**config.mk**
```make
export PLATFORM = asap7
export DESIGN_NAME = input_debouncer
export DESIGN_NICKNAME = d
export VERILOG_FILES = /design/src/rtl/input_debouncer.sv
export SDC_FILE = /design/constraint.sdc
export NUM_CORES = 1
export LEC_CHECK = 0
export BUFFER_PORTS_ARGS = -buffer_cell BUFx2_ASAP7_75t_R
export CAP_MARGIN = 0
export CORE_MARGIN = 2
export CORE_UTILIZATION = 45
export CORNER = BC
export DETAILED_ROUTE_END_ITERATION = 16
export MAX_ROUTING_LAYER = M5
export PLACE_DENSITY = 0.72
export RECOVER_POWER = 50
export SYNTH_ARGS = -nofsm -noshare
export SYNTH_HDL_FRONTEND = slang
export SYNTH_SLANG_ARGS = --single-unit
```
**constraint.sdc**
```tcl
# times in ps, capacitances in fF
create_clock -name clk_in -period 150 [get_ports clk_in]
set_input_delay 7.5 -clock clk_in [delete_from_list [all_inputs] [get_ports clk_in]]
set_output_delay 7.5 -clock clk_in [all_outputs]
set_load 3 [all_outputs]
```
**src/rtl/input_debouncer.sv**
```systemverilog
`default_nettype none
// ============================================================================
// Module   : input_debouncer
// Purpose  : Debounces raw push-buttons using slow_clk rising edges as ticks.
//            Emits clean levels plus one-cycle press/release/auto-repeat pulses.
// Revision : 1.0  initial release
// ============================================================================
module input_debouncer #(
    parameter int N_BTN        = 4,
    parameter int STABLE_TICKS = 4,
    parameter int REPEAT_DELAY = 0,
    parameter int REPEAT_RATE  = 2
) (
    input  logic             clk_in,
    input  logic             reset,
    input  logic             slow_clk,
    input  logic [N_BTN-1:0] btn_raw,
    output logic [N_BTN-1:0] btn_level,
    output logic [N_BTN-1:0] btn_press,
    output logic [N_BTN-1:0] btn_release,
    output logic             tick
);

    localparam logic [3:0] c_stable     = 4'(STABLE_TICKS);
    localparam logic [7:0] c_rpt_delay  = 8'(REPEAT_DELAY);
    localparam logic [7:0] c_rpt_reload = (REPEAT_RATE >= REPEAT_DELAY) ? 8'd0
                                          : 8'(REPEAT_DELAY - REPEAT_RATE);
    localparam bit         c_rpt_en     = (REPEAT_DELAY > 0);

    logic             r_slow_s1;
    logic             r_slow_s2;
    logic             r_slow_prev;
    logic             r_tick;
    logic             w_tick;
    logic [N_BTN-1:0] r_btn_s1;
    logic [N_BTN-1:0] r_btn_sync;

    // slow_clk is sampled as data; the edge detector drives all debounce state
    assign w_tick = r_slow_s2 & ~r_slow_prev;
    assign tick   = r_tick;

    always_ff @(posedge clk_in) begin
        if (reset) begin
            r_slow_s1   <= 1'b0;
            r_slow_s2   <= 1'b0;
            r_slow_prev <= 1'b0;
            r_tick      <= 1'b0;
            r_btn_s1    <= '0;
            r_btn_sync  <= '0;
        end else begin
            r_slow_s1   <= slow_clk;
            r_slow_s2   <= r_slow_s1;
            r_slow_prev <= r_slow_s2;
            r_tick      <= w_tick;
            r_btn_s1    <= btn_raw;
            r_btn_sync  <= r_btn_s1;
        end
    end

    generate
        for (genvar i = 0; i < N_BTN; i++) begin : g_btn
            logic [3:0] r_stable_cnt;
            logic [7:0] r_rpt_cnt;
            logic       r_level;
            logic       r_press;
            logic       r_release;
            logic       w_differs;
            logic       w_flip;
            logic       w_rpt_hit;

            assign w_differs = r_btn_sync[i] ^ r_level;
            assign w_flip    = w_tick & w_differs & ((r_stable_cnt + 4'd1) == c_stable);
            // >= rather than == keeps a stray count from ever skipping the reload
            assign w_rpt_hit = c_rpt_en & r_level & w_tick & ~w_flip
                               & (r_rpt_cnt >= (c_rpt_delay - 8'd1));

            always_ff @(posedge clk_in) begin
                if (reset) begin
                    r_stable_cnt <= 4'd0;
                    r_rpt_cnt    <= 8'd0;
                    r_level      <= 1'b0;
                    r_press      <= 1'b0;
                    r_release    <= 1'b0;
                end else begin
                    r_press   <= (w_flip & ~r_level) | w_rpt_hit;
                    r_release <= w_flip & r_level;
                    if (w_flip) begin
                        r_level <= ~r_level;
                    end
                    if (w_tick) begin
                        if (!w_differs || w_flip) begin
                            r_stable_cnt <= 4'd0;
                        end else begin
                            r_stable_cnt <= r_stable_cnt + 4'd1;
                        end
                    end
                    if (!c_rpt_en || !r_level || w_flip) begin
                        r_rpt_cnt <= 8'd0;
                    end else if (w_rpt_hit) begin
                        r_rpt_cnt <= c_rpt_reload;
                    end else if (w_tick) begin
                        r_rpt_cnt <= r_rpt_cnt + 8'd1;
                    end
                end
            end

            assign btn_level[i]   = r_level;
            assign btn_press[i]   = r_press;
            assign btn_release[i] = r_release;
        end
    endgenerate

endmodule
`default_nettype wire

```
==> metrics.txt, run 1 <==
# TYPE chip_impl_metric gauge
chip_impl_info{name="run_status",value="complete, but fails checks"} 1
chip_impl_info{name="failing_checks",value="negative setup slack"} 1
chip_impl_metric{name="net_switching",unit="uW"} 166
chip_impl_info{name="tritoncts",value="built"} 1
chip_impl_metric{name="synth-async-reset-ratio",unit="%"} 0
chip_impl_metric{name="worst_slew_margin_rel",unit="%"} 69.2
chip_impl_metric{name="max-cap-violations",unit=""} 0
chip_impl_metric{name="num_antenna_cells",unit=""} 0
chip_impl_metric{name="vias_in_the_first_global_route",unit=""} 1582
chip_impl_metric{name="detailedPlace.worstSlack",unit="ps"} -5.45
chip_impl_info{name="synth_top_cell_by_area",value="DFFHQNx1_ASAP7_75t_R"} 1
chip_impl_metric{name="wl_final",unit="um"} 393
chip_impl_metric{name="place.detailed.hpwl",unit="um"} 280
chip_impl_metric{name="report.final.slew_viol_count",unit=""} 0
chip_impl_metric{name="floorplan.initialDensity",unit="%"} 48.0
chip_impl_metric{name="share_seq_of_total_power",unit="%"} 60.7
chip_impl_metric{name="critical_path_peak_fanout",unit=""} 6
chip_impl_metric{name="power.static_leakage",unit="uW"} 0.0180
chip_impl_metric{name="synthDominantCellAreaShare",unit="%"} 47.1
chip_impl_metric{name="drt_first_pass_iters",unit=""} 4
chip_impl_info{name="path_class",value="reg2reg"} 1
chip_impl_metric{name="min_period",unit="ps"} 154
chip_impl_metric{name="finalWorstSetupSlack",unit="ps"} -3.93
chip_impl_info{name="timing.critical_path.to_type",value="register"} 1
chip_impl_metric{name="synth-warning-count",unit=""} 1
chip_impl_metric{name="clock_tree.htree_level_count",unit=""} 2
chip_impl_metric{name="m4WireLength",unit="um"} 22
chip_impl_metric{name="clkSinkCount",unit=""} 40
chip_impl_metric{name="die-width",unit="um"} 11.4
chip_impl_metric{name="post_detailed_route_wirelength_per_cell",unit="um"} 1.42
chip_impl_metric{name="avgViaCountPerCell",unit=""} 5.84
chip_impl_metric{name="worst_slew_pin_slew",unit="ps"} 98.5
chip_impl_metric{name="boundaryPins",unit=""} 20
chip_impl_metric{name="finalCoreUtilization",unit="%"} 56.9
chip_impl_metric{name="summed_instance_area_of_the_synthesized_netlist",unit="sq um"} 24.8
chip_impl_metric{name="ys_seq_elements",unit=""} 40
chip_impl_metric{name="worst_ir_drop_on_vdd",unit="V"} 0.00420
chip_impl_info{name="setup_repair_after_global_routing_missed_its_margin",value="yes"} 1
chip_impl_metric{name="m3_wirelength",unit="um"} 204
chip_impl_metric{name="dieArea",unit="sq um"} 130
chip_impl_metric{name="clkLatencyLatePin",unit="ps"} 40
chip_impl_metric{name="residual_overflow_from_global_routing",unit=""} 0
chip_impl_metric{name="cts-buffers-inserted",unit=""} 5
chip_impl_metric{name="cp_data_arrival_time",unit="ps"} 187
chip_impl_metric{name="flow.area_growth_from_synthesis",unit="%"} 18.5
chip_impl_metric{name="design.core.area",unit="sq um"} 51.6
chip_impl_metric{name="cts.path.max_buffers",unit=""} 2
chip_impl_metric{name="totalPowerFinal",unit="uW"} 673
chip_impl_info{name="synth.most_common_cell",value="DFFHQNx1_ASAP7_75t_R"} 1
chip_impl_metric{name="row_count",unit=""} 26
chip_impl_metric{name="yosysSeqAreaShare",unit="%"} 47.1
chip_impl_metric{name="path_clk_slew",unit="ps"} 28
chip_impl_metric{name="combinational_power_share",unit="%"} 7.0
chip_impl_metric{name="grt_start_max_net_pins",unit=""} 21
chip_impl_metric{name="power.density",unit="nW/um^2"} 22900
chip_impl_metric{name="number_of_remaining_drc_errors",unit=""} 0
chip_impl_metric{name="critical_path_required",unit="ps"} 183
chip_impl_metric{name="timing.reg2reg.setup_slack",unit="ps"} -4
chip_impl_metric{name="timing.final.setup_violations",unit=""} 4
chip_impl_metric{name="gp_congestion",unit=""} 0.536
chip_impl_metric{name="grt_pass1_wl",unit="um"} 663
chip_impl_metric{name="buffer_ports.inserted",unit=""} 19
chip_impl_metric{name="final.setup_skew",unit="ps"} 4.43
chip_impl_metric{name="post_synth_inst_count",unit=""} 186
chip_impl_info{name="netlist_top_cells_area",value="DFFHQNx1_ASAP7_75t_R 47%, OR5x1_ASAP7_75t_R 6.1%, BUFx2_ASAP7_75t_R 5.0%, NOR2x1_ASAP7_75t_R 4.9%, INVx1_ASAP7_75t_R 4.6%"} 1
chip_impl_metric{name="fin_hold_ws",unit="ps"} 8.81
chip_impl_info{name="min_path_type",value="in2reg"} 1
chip_impl_metric{name="fraction_of_layout_instances_using_a_drive_strength_above_1",unit="%"} 36.4
chip_impl_metric{name="grt_usage",unit="%"} 4.97
chip_impl_metric{name="synthesis.nets",unit=""} 193
chip_impl_info{name="most_instantiated_flip_flop_cell_in_the_synthesis_netlist",value="DFFHQNx1_ASAP7_75t_R"} 1
chip_impl_metric{name="floorplan.die.height",unit="um"} 11.4
chip_impl_info{name="crit_path_start_kind",value="register"} 1
chip_impl_metric{name="filler_cell_count",unit=""} 251
chip_impl_metric{name="vias",unit=""} 1617
chip_impl_info{name="clk_root_buffer_cell",value="BUFx2_ASAP7_75t_R"} 1
chip_impl_metric{name="postRouteAntennaNets",unit=""} 0
chip_impl_metric{name="internal_power",unit="uW"} 508
chip_impl_info{name="synth_common_cells",value="40 x DFFHQNx1_ASAP7_75t_R, 26 x INVx1_ASAP7_75t_R, 17 x BUFx2_ASAP7_75t_R"} 1
chip_impl_metric{name="finalHoldViolations",unit=""} 0
chip_impl_metric{name="final_min_period_over_clock_period",unit="%"} 103
chip_impl_metric{name="clockPowerShare",unit="%"} 32.3
chip_impl_metric{name="ys_types",unit=""} 19
chip_impl_metric{name="m2Wirelength",unit="um"} 153
chip_impl_metric{name="switching_share",unit="%"} 24.6
chip_impl_metric{name="final_nets",unit=""} 231
chip_impl_metric{name="timing.fmax",unit="MHz"} 6500
chip_impl_metric{name="synthesis.area_per_instance",unit="sq um"} 0.133
chip_impl_metric{name="drt_first_iter_violations",unit=""} 15
[cell usage in the layout (no fill, tap or decap), types with 4 or more instances in the layout]
cell type	Yosys	final
NAND2x1_ASAP7_75t_R	12	12
OR3x1_ASAP7_75t_R	8	8
XNOR2x1_ASAP7_75t_R	4	4
XOR2x2_ASAP7_75t_R	4	4
NOR2x1_ASAP7_75t_R	14	14
BUFx2_ASAP7_75t_R	17	40
AND3x1_ASAP7_75t_R	5	5
AND4x1_ASAP7_75t_R	8	8
AO21x1_ASAP7_75t_R	4	4
AOI21x1_ASAP7_75t_R	6	6
BUFx3_ASAP7_75t_R	0	13
OA211x2_ASAP7_75t_R	8	8
DFFHQNx1_ASAP7_75t_R	40	39
OR5x1_ASAP7_75t_R	13	13
AND2x2_ASAP7_75t_R	8	7
INVx1_ASAP7_75t_R	26	27
[metal layers]
metal,vias up,track usage [%],share of wire [%]
M1,683,-,-
M2,851,7.56,39
M3,63,8.00,52
M4,20,1.58,5.6
M5,0,1.38,3.3
M6,0,-,0
M7,-,-,0
[final cells by class]
type	count	area (sq um)	share of cell area (%)
inverter	28	1.25	4.27
tap	52	1.52	5.17
timing repair inverter	1	0.0437	0.149
clock inverter	1	0.0729	0.248
sequential	40	11.7	39.8
timing repair buffer	49	3.81	13.0
clock buffer	7	0.598	2.04
multi-input combinational	99	10.4	35.4
[through the flow]
stage,area (sq um),TNS (ps),std cells
2_1_floorplan,24.8,-4.03,186
3_3_place_gp,27.1,-16.6,249
3_5_place_dp,27.1,-27.4,249
4_1_cts,29.0,-8.49,274
5_1_grt,29.3,-28.5,277
6_report,29.3,-13.7,277
[worst paths after layout]
kind,startpoint,endpoint,depth (start not counted)
hold reg to reg,r_btn_s1[3],r_btn_sync[3],1
setup reg to reg,r_slow_s2,g_btn[3].r_press,4
setup / recovery,r_slow_s2,g_btn[3].r_press,4
hold / removal,reset,g_btn[0].r_stable_cnt[0],4
[registers in the layout, indices dropped and copies added, names as in the netlist]
| register | cells |
|---|---|
| g_btn.r_level | 4 |
| g_btn.r_press | 4 |
| g_btn.r_release | 4 |
| g_btn.r_stable_cnt | 16 |
| r_btn_s1 | 4 |
| r_btn_sync | 4 |
| r_slow_prev | 1 |
| r_slow_s1 | 1 |
| r_slow_s2 | 1 |
| tick | 1 |
[repair_timing]
action | CTS | global route
pin swaps | 1 | 3
resized for setup | 0 | 2
endpoints found under the setup margin | 6 | 12
hold endpoints to repair | 10 | 0
gates cloned | 1 | 0
hold buffers | 16 | 0
setup buffers | 0 | 3
[critical path: stages, from the launching register on]
cell	delay, ps
DFFHQNx2_ASAP7_75t_R	53
BUFx3_ASAP7_75t_R	21
OR5x1_ASAP7_75t_R	40
NOR2x1_ASAP7_75t_R	13
AND3x2_ASAP7_75t_R	21
[power groups by stage]
| stage | clock network, uW | registers (uW) | logic [uW] |
|---|---|---|---|
| 6_report | 218 | 409 | 47.2 |
| 5_1_grt | 233 | 409 | 49.5 |
| 4_1_cts | 219 | 408 | 46.0 |
| 3_5_place_dp | 0 | 424 | 37.0 |
| 3_3_place_gp | 0 | 424 | 36.4 |
| 2_1_floorplan | 0 | 425 | 27.9 |
[cell families after synthesis]
group / after synthesis / synth area share [%]
compound gates: 18 / 8.00
simple gates: 73 / 28.3
buf+inv: 47 / 11.2
flops: 40 / 47.1
xor+xnor: 8 / 5.41
(Power assumes the default switching activity.)
==> run 2: changes to the inputs <==
BUFFER_PORTS_ARGS = -buffer_cell BUFx3_ASAP7_75t_R   (was -buffer_cell BUFx2_ASAP7_75t_R)
==> metrics.txt, run 2 (same netlist as run 1, synthesis figures left out) <==
# TYPE chip_impl_metric gauge
chip_impl_info{name="run_status",value="complete, but fails checks"} 1
chip_impl_info{name="failing_checks",value="negative setup slack"} 1
chip_impl_metric{name="grt_usage",unit="%"} 5.12
chip_impl_metric{name="cts.path.max_buffers",unit=""} 2
chip_impl_info{name="min_path_type",value="in2reg"} 1
chip_impl_metric{name="path_clk_slew",unit="ps"} 27
chip_impl_info{name="path_class",value="reg2reg"} 1
chip_impl_metric{name="clock_tree.htree_level_count",unit=""} 2
chip_impl_metric{name="avgViaCountPerCell",unit=""} 6.00
chip_impl_metric{name="wl_final",unit="um"} 420
chip_impl_metric{name="cp_data_arrival_time",unit="ps"} 188
chip_impl_info{name="hp-start",value="btn_raw[0]"} 1
chip_impl_info{name="mostFrequentLayoutCells",value="39 x DFFHQNx1_ASAP7_75t_R, 34 x BUFx3_ASAP7_75t_R, 27 x INVx1_ASAP7_75t_R"} 1
chip_impl_metric{name="design.core.area",unit="sq um"} 51.6
chip_impl_metric{name="vias_in_the_first_global_route",unit=""} 1562
chip_impl_info{name="min_to",value="r_btn_s1[0]"} 1
chip_impl_metric{name="timing.final.setup_violations",unit=""} 12
chip_impl_info{name="cp-startpoint",value="r_slow_s2"} 1
chip_impl_metric{name="max-cap-violations",unit=""} 0
chip_impl_info{name="timing.critical_path.to_type",value="register"} 1
chip_impl_metric{name="critical_path_required",unit="ps"} 181
chip_impl_info{name="clk_root_buffer_cell",value="BUFx2_ASAP7_75t_R"} 1
chip_impl_metric{name="cts-buffers-inserted",unit=""} 5
chip_impl_metric{name="worst_slew_margin_rel",unit="%"} 68.1
chip_impl_metric{name="row_count",unit=""} 26
chip_impl_metric{name="drt_first_pass_iters",unit=""} 2
chip_impl_metric{name="vias",unit=""} 1674
chip_impl_metric{name="timing.reg2reg.setup_slack",unit="ps"} -6
chip_impl_metric{name="dpl-instance-area",unit="sq um"} 27.4
chip_impl_metric{name="gp_congestion",unit=""} 0.532
chip_impl_metric{name="floorplan.die.height",unit="um"} 11.4
chip_impl_metric{name="timing.fmax",unit="MHz"} 6400
chip_impl_metric{name="critPathBufInv",unit=""} 1
chip_impl_info{name="layout.cells.most_common",value="DFFHQNx1_ASAP7_75t_R"} 1
chip_impl_metric{name="grt_start_max_net_pins",unit=""} 21
chip_impl_metric{name="grt_pass1_wl",unit="um"} 686
chip_impl_metric{name="final_min_period_over_clock_period",unit="%"} 104
chip_impl_metric{name="number_of_remaining_drc_errors",unit=""} 0
chip_impl_metric{name="drt_first_iter_violations",unit=""} 46
chip_impl_metric{name="power.density",unit="nW/um^2"} 22500
chip_impl_metric{name="critical-path-max-stage-delay",unit="ps"} 55
chip_impl_metric{name="report.final.slew_viol_count",unit=""} 0
chip_impl_info{name="max_flop_register",value="g_btn.r_stable_cnt"} 1
chip_impl_metric{name="worst_hold_path.num_cells",unit=""} 4
chip_impl_info{name="crit_path_start_kind",value="register"} 1
chip_impl_info{name="endpoint_of_the_lowest_slack_register_to_register_path",value="g_btn[3].r_release"} 1
chip_impl_metric{name="buffer_ports.inserted",unit=""} 19
chip_impl_metric{name="postRouteAntennaNets",unit=""} 0
chip_impl_metric{name="place.detailed.hpwl",unit="um"} 293
chip_impl_metric{name="final.setup_skew",unit="ps"} 3.83
chip_impl_info{name="cp_cell_sequence",value="BUFx6f > OR5x1 > NOR2x1 > AND3x2"} 1
chip_impl_info{name="setup_repair_after_global_routing_missed_its_margin",value="yes"} 1
chip_impl_metric{name="filler_cell_count",unit=""} 258
chip_impl_metric{name="final_nets",unit=""} 233
chip_impl_info{name="critical-path-top-delay-family",value="simple AND/OR/NAND/NOR gates"} 1
chip_impl_metric{name="die-width",unit="um"} 11.4
chip_impl_metric{name="power.static_leakage",unit="uW"} 0.0190
chip_impl_metric{name="largest_register_ff_count",unit=""} 16
chip_impl_metric{name="fraction_of_layout_instances_using_a_drive_strength_above_1",unit="%"} 37.0
chip_impl_info{name="r2r-start",value="r_slow_s2"} 1
chip_impl_metric{name="fin_hold_ws",unit="ps"} 1.87
chip_impl_metric{name="boundaryPins",unit=""} 20
chip_impl_metric{name="residual_overflow_from_global_routing",unit=""} 0
chip_impl_metric{name="post_detailed_route_wirelength_per_cell",unit="um"} 1.51
chip_impl_metric{name="sequential_cell_area",unit="sq um"} 11.7
chip_impl_metric{name="clkSinkCount",unit=""} 40
chip_impl_metric{name="critical_path_peak_fanout",unit=""} 6
chip_impl_metric{name="finalHoldViolations",unit=""} 0
chip_impl_metric{name="num_antenna_cells",unit=""} 0
chip_impl_metric{name="stdcell_area",unit="sq um"} 29.9
chip_impl_metric{name="dieArea",unit="sq um"} 130
chip_impl_metric{name="floorplan.initialDensity",unit="%"} 48.0
chip_impl_metric{name="flow.area_growth_from_synthesis",unit="%"} 20.7
chip_impl_metric{name="multi_input_comb_area",unit="sq um"} 10.4
chip_impl_metric{name="worst_ir_drop_on_vdd",unit="V"} 0.00456
chip_impl_metric{name="finalWorstSetupSlack",unit="ps"} -6.29
chip_impl_metric{name="clkLatencyLatePin",unit="ps"} 39
chip_impl_metric{name="detailedPlace.worstSlack",unit="ps"} -6.35
chip_impl_info{name="slowest_cp_cell",value="DFFHQNx2_ASAP7_75t_R"} 1
chip_impl_metric{name="worst_r2r_path_depth",unit=""} 4
chip_impl_info{name="tritoncts",value="built"} 1
chip_impl_metric{name="min_period",unit="ps"} 156
chip_impl_metric{name="worst_slew_pin_slew",unit="ps"} 102
[run 2: per-layer routing]
metal	track usage, %	vias to the layer above	wire (um)
M3	8.39	80	231
M4	1.52	19	28
M7	-	-	0
M1	-	688	-
M5	1.19	0	10
M6	-	0	0
M2	7.90	887	149
[run 2: cell type report]
type / instances / share of cell area, %
repair inverters: 1 / 0.146
multi-input cells: 99 / 34.7
flip-flops and latches: 40 / 39.1
inverters: 28 / 4.19
well taps: 52 / 5.07
repair buffers: 51 / 14.6
clock buffers: 8 / 2.24
[run 2: worst max path at each step]
stage	slack (ps)	cells past startpoint	end
CTS	-5	4	g_btn[3].r_press
floorplan	-2	4	g_btn[3].r_press
global placement	-4	4	g_btn[1].r_stable_cnt[3]
finish	-6	4	g_btn[3].r_release
global route	-8	4	g_btn[3].r_release
detailed placement	-6	4	g_btn[1].r_stable_cnt[3]
[run 2: per-stage QoR]
| step | instances | setup TNS, ps | util (%) | total power (uW) |
|---|---|---|---|---|
| after CTS | 274 | -28.2 | 57.3 | 674 |
| final | 279 | -39.5 | 58.0 | 673 |
| after global routing | 279 | -93.9 | 58.0 | 690 |
| after floorplan | 186 | -4.03 | - | 453 |
| after global placement | 249 | -15.9 | 53.1 | 461 |
| after detailed placement | 249 | -28.2 | 53.1 | 463 |
[run 2: repair_timing]
action                     4_1_cts  5_1_grt
setup endpoints to repair        8       22
pin swaps                        7        8
cloned                           0        1
hold endpoints to repair        13        1
hold buffers                    14        1
resized for setup                3        0
setup buffers                    3        3
[run 2: power by group]
part           switching [uW]  total, uW  internal (uW)
Sequential               4.62        409            404
Clock                     128        214           85.4
Combinational            25.0       50.6           25.5
Total                     158        673            515
[run 2: worst register-to-register path: stages, from the launching register on]
cell	delay, ps
DFFHQNx2_ASAP7_75t_R	55
BUFx6f_ASAP7_75t_R	19
OR5x1_ASAP7_75t_R	39
NOR2x1_ASAP7_75t_R	14
AND3x2_ASAP7_75t_R	21
==> run 3: changes to the inputs <==
CORE_UTILIZATION = 40   (was 45)
CTS_BUF_LIST = BUFx16f_ASAP7_75t_R   (was not set)
PLACE_DENSITY = 0.66   (was 0.72)
==> metrics.txt, run 3 (same netlist as run 1, synthesis figures left out) <==
# TYPE chip_impl_metric gauge
chip_impl_metric{name="critical_path_peak_fanout",unit=""} 7
chip_impl_metric{name="worst_r2r_path_depth",unit=""} 4
chip_impl_metric{name="timing.reg2reg.setup_slack",unit="ps"} -5
chip_impl_info{name="tritoncts",value="built"} 1
chip_impl_info{name="failing_checks",value="negative setup slack"} 1
chip_impl_info{name="clk_root_buffer_cell",value="BUFx16f_ASAP7_75t_R"} 1
chip_impl_metric{name="final_min_period_over_clock_period",unit="%"} 103
chip_impl_metric{name="die-width",unit="um"} 11.9
chip_impl_info{name="path_class",value="reg2reg"} 1
chip_impl_metric{name="residual_overflow_from_global_routing",unit=""} 0
chip_impl_metric{name="cts-buffers-inserted",unit=""} 5
chip_impl_info{name="mostFrequentLayoutCells",value="39 x DFFHQNx1_ASAP7_75t_R, 30 x BUFx3_ASAP7_75t_R, 27 x INVx1_ASAP7_75t_R"} 1
chip_impl_metric{name="power.static_leakage",unit="uW"} 0.0202
chip_impl_metric{name="grt_start_max_net_pins",unit=""} 21
chip_impl_info{name="max_flop_register",value="g_btn.r_stable_cnt"} 1
chip_impl_metric{name="vias_in_the_first_global_route",unit=""} 1567
chip_impl_metric{name="placed_cells_incl_taps",unit=""} 259
chip_impl_metric{name="clkSinkCount",unit=""} 40
chip_impl_metric{name="post_detailed_route_wirelength_per_cell",unit="um"} 1.41
chip_impl_metric{name="final.setup_skew",unit="ps"} 2.75
chip_impl_metric{name="cts.path.max_buffers",unit=""} 2
chip_impl_metric{name="drt_first_iter_violations",unit=""} 36
chip_impl_metric{name="cp_data_arrival_time",unit="ps"} 177
chip_impl_metric{name="design.core.area",unit="sq um"} 58.8
chip_impl_metric{name="worst_slew_margin_rel",unit="%"} 68.3
chip_impl_metric{name="critical-path-max-stage-delay",unit="ps"} 54
chip_impl_metric{name="gp_congestion",unit=""} 0.566
chip_impl_info{name="cp_cell_sequence",value="BUFx6f > OR5x1 > NOR2x1 > AND3x2"} 1
chip_impl_metric{name="finalHoldViolations",unit=""} 0
chip_impl_metric{name="grt_pass1_wl",unit="um"} 669
chip_impl_info{name="critical-path-top-delay-family",value="simple AND/OR/NAND/NOR gates"} 1
chip_impl_metric{name="critical_path_required",unit="ps"} 172
chip_impl_metric{name="timing.fmax",unit="MHz"} 6470
chip_impl_metric{name="fraction_of_layout_instances_using_a_drive_strength_above_1",unit="%"} 36.7
chip_impl_info{name="min_to",value="r_btn_sync[2]"} 1
chip_impl_metric{name="report.final.slew_viol_count",unit=""} 0
chip_impl_metric{name="layout.cells.non_filler",unit=""} 282
chip_impl_metric{name="finalWorstSetupSlack",unit="ps"} -4.51
chip_impl_metric{name="max-cap-violations",unit=""} 0
chip_impl_metric{name="avgViaCountPerCell",unit=""} 5.71
chip_impl_metric{name="min_period",unit="ps"} 155
chip_impl_metric{name="path_clk_slew",unit="ps"} 9
chip_impl_metric{name="dieArea",unit="sq um"} 141
chip_impl_metric{name="boundaryPins",unit=""} 20
chip_impl_metric{name="wl_final",unit="um"} 397
chip_impl_metric{name="flow.area_growth_from_synthesis",unit="%"} 25.1
chip_impl_metric{name="floorplan.die.height",unit="um"} 11.9
chip_impl_metric{name="number_of_remaining_drc_errors",unit=""} 0
chip_impl_metric{name="grt_usage",unit="%"} 4.92
chip_impl_metric{name="filler_cell_count",unit=""} 304
chip_impl_metric{name="vias",unit=""} 1611
chip_impl_info{name="run_status",value="complete, but fails checks"} 1
chip_impl_info{name="setup_repair_after_global_routing_missed_its_margin",value="yes"} 1
chip_impl_metric{name="setup_total_negative_slack",unit="ps"} -17.2
chip_impl_metric{name="detailedPlace.worstSlack",unit="ps"} -8.95
chip_impl_metric{name="final_nets",unit=""} 232
chip_impl_info{name="hp-start",value="reset"} 1
chip_impl_metric{name="clock_tree.htree_level_count",unit=""} 2
chip_impl_metric{name="buffer_ports.inserted",unit=""} 19
chip_impl_metric{name="worst_hold_path.num_cells",unit=""} 3
chip_impl_metric{name="timing.final.setup_violations",unit=""} 5
chip_impl_metric{name="postRouteAntennaNets",unit=""} 0
chip_impl_info{name="crit_path_start_kind",value="register"} 1
chip_impl_metric{name="row_count",unit=""} 28
chip_impl_info{name="min_path_type",value="in2reg"} 1
chip_impl_metric{name="num_antenna_cells",unit=""} 0
chip_impl_metric{name="drt_first_pass_iters",unit=""} 2
chip_impl_info{name="layout.cells.most_common",value="DFFHQNx1_ASAP7_75t_R"} 1
chip_impl_metric{name="worst_slew_pin_slew",unit="ps"} 101
chip_impl_info{name="endpoint_of_the_lowest_slack_register_to_register_path",value="g_btn[3].r_press"} 1
chip_impl_metric{name="largest_register_ff_count",unit=""} 16
chip_impl_metric{name="clkLatencyLatePin",unit="ps"} 32
chip_impl_info{name="r2r-start",value="r_slow_s2"} 1
chip_impl_metric{name="critPathBufInv",unit=""} 1
chip_impl_metric{name="floorplan.initialDensity",unit="%"} 42.1
chip_impl_info{name="timing.critical_path.to_type",value="register"} 1
chip_impl_metric{name="worst_ir_drop_on_vdd",unit="V"} 0.00778
chip_impl_metric{name="power.density",unit="nW/um^2"} 30400
chip_impl_metric{name="place.detailed.hpwl",unit="um"} 277
chip_impl_info{name="slowest_cp_cell",value="DFFHQNx2_ASAP7_75t_R"} 1
run 3: routing by layer:
metal	wire [um]	share of wire [%]	GRT usage [%]
M5	21	5.3	2.14
M4	15	3.8	1.21
M7	0	0	-
M2	160	40	7.12
M3	199	50	7.92
M6	0	0	-
run 3: tightest hold or removal path, cell delays in order:
cell and delay (ps):
BUFx2_ASAP7_75t_R 10, BUFx3_ASAP7_75t_R 19, NOR2x1_ASAP7_75t_R 9
run 3: where the power goes:
part           internal, uW  switching (uW)  total [uW]
combinational          25.1            24.2        49.3
sequential              410            4.81         415
clock                   309             168         477
total                   745             197         942
run 3: how the worst max path moves through the flow:
stage | startpoint | to | slack (ps) | cells after the start
after floorplan | r_slow_s2 | g_btn[3].r_press | -2 | 4
after global placement | r_slow_s2 | g_btn[0].r_stable_cnt[3] | -8 | 4
after detailed placement | r_slow_s2 | g_btn[0].r_stable_cnt[3] | -9 | 4
after CTS | r_slow_s2 | g_btn[3].r_press | -5 | 4
after global routing | r_slow_s2 | g_btn[3].r_press | -8 | 4
final | r_slow_s2 | g_btn[3].r_press | -5 | 4
run 3: area by class of cell:
type / instances / area, sq um / share of cell area [%]
clock buffers: 5 / 1.60 / 5.17
clock inverters: 3 / 0.175 / 0.564
inverters: 28 / 1.25 / 4.05
multi-input cells: 99 / 10.4 / 33.5
flip-flops and latches: 40 / 11.7 / 37.7
well taps: 56 / 1.63 / 5.27
repair buffers: 50 / 4.23 / 13.6
repair inverters: 1 / 0.0437 / 0.141
run 3: what timing repair did:
item                                   CTS  global route
setup buffers                            3             0
cloned                                   1             0
endpoints found under the hold margin   13             0
setup endpoints to repair                7            14
pin swaps                                6             3
gates resized for setup                  1             2
hold buffers                            11             0
run 3: stage by stage:
step                      cell area, sq um  total power [uW]  hold slack, ps  util, %
after floorplan                       24.8               453            9.65        -
after global placement                28.0               465            20.5     47.7
after detailed placement              28.0               466            20.6     47.7
after CTS                             31.0               947            3.80     52.7
after global routing                  31.0               963            4.62     52.7
final                                 31.0               942            3.19     52.7
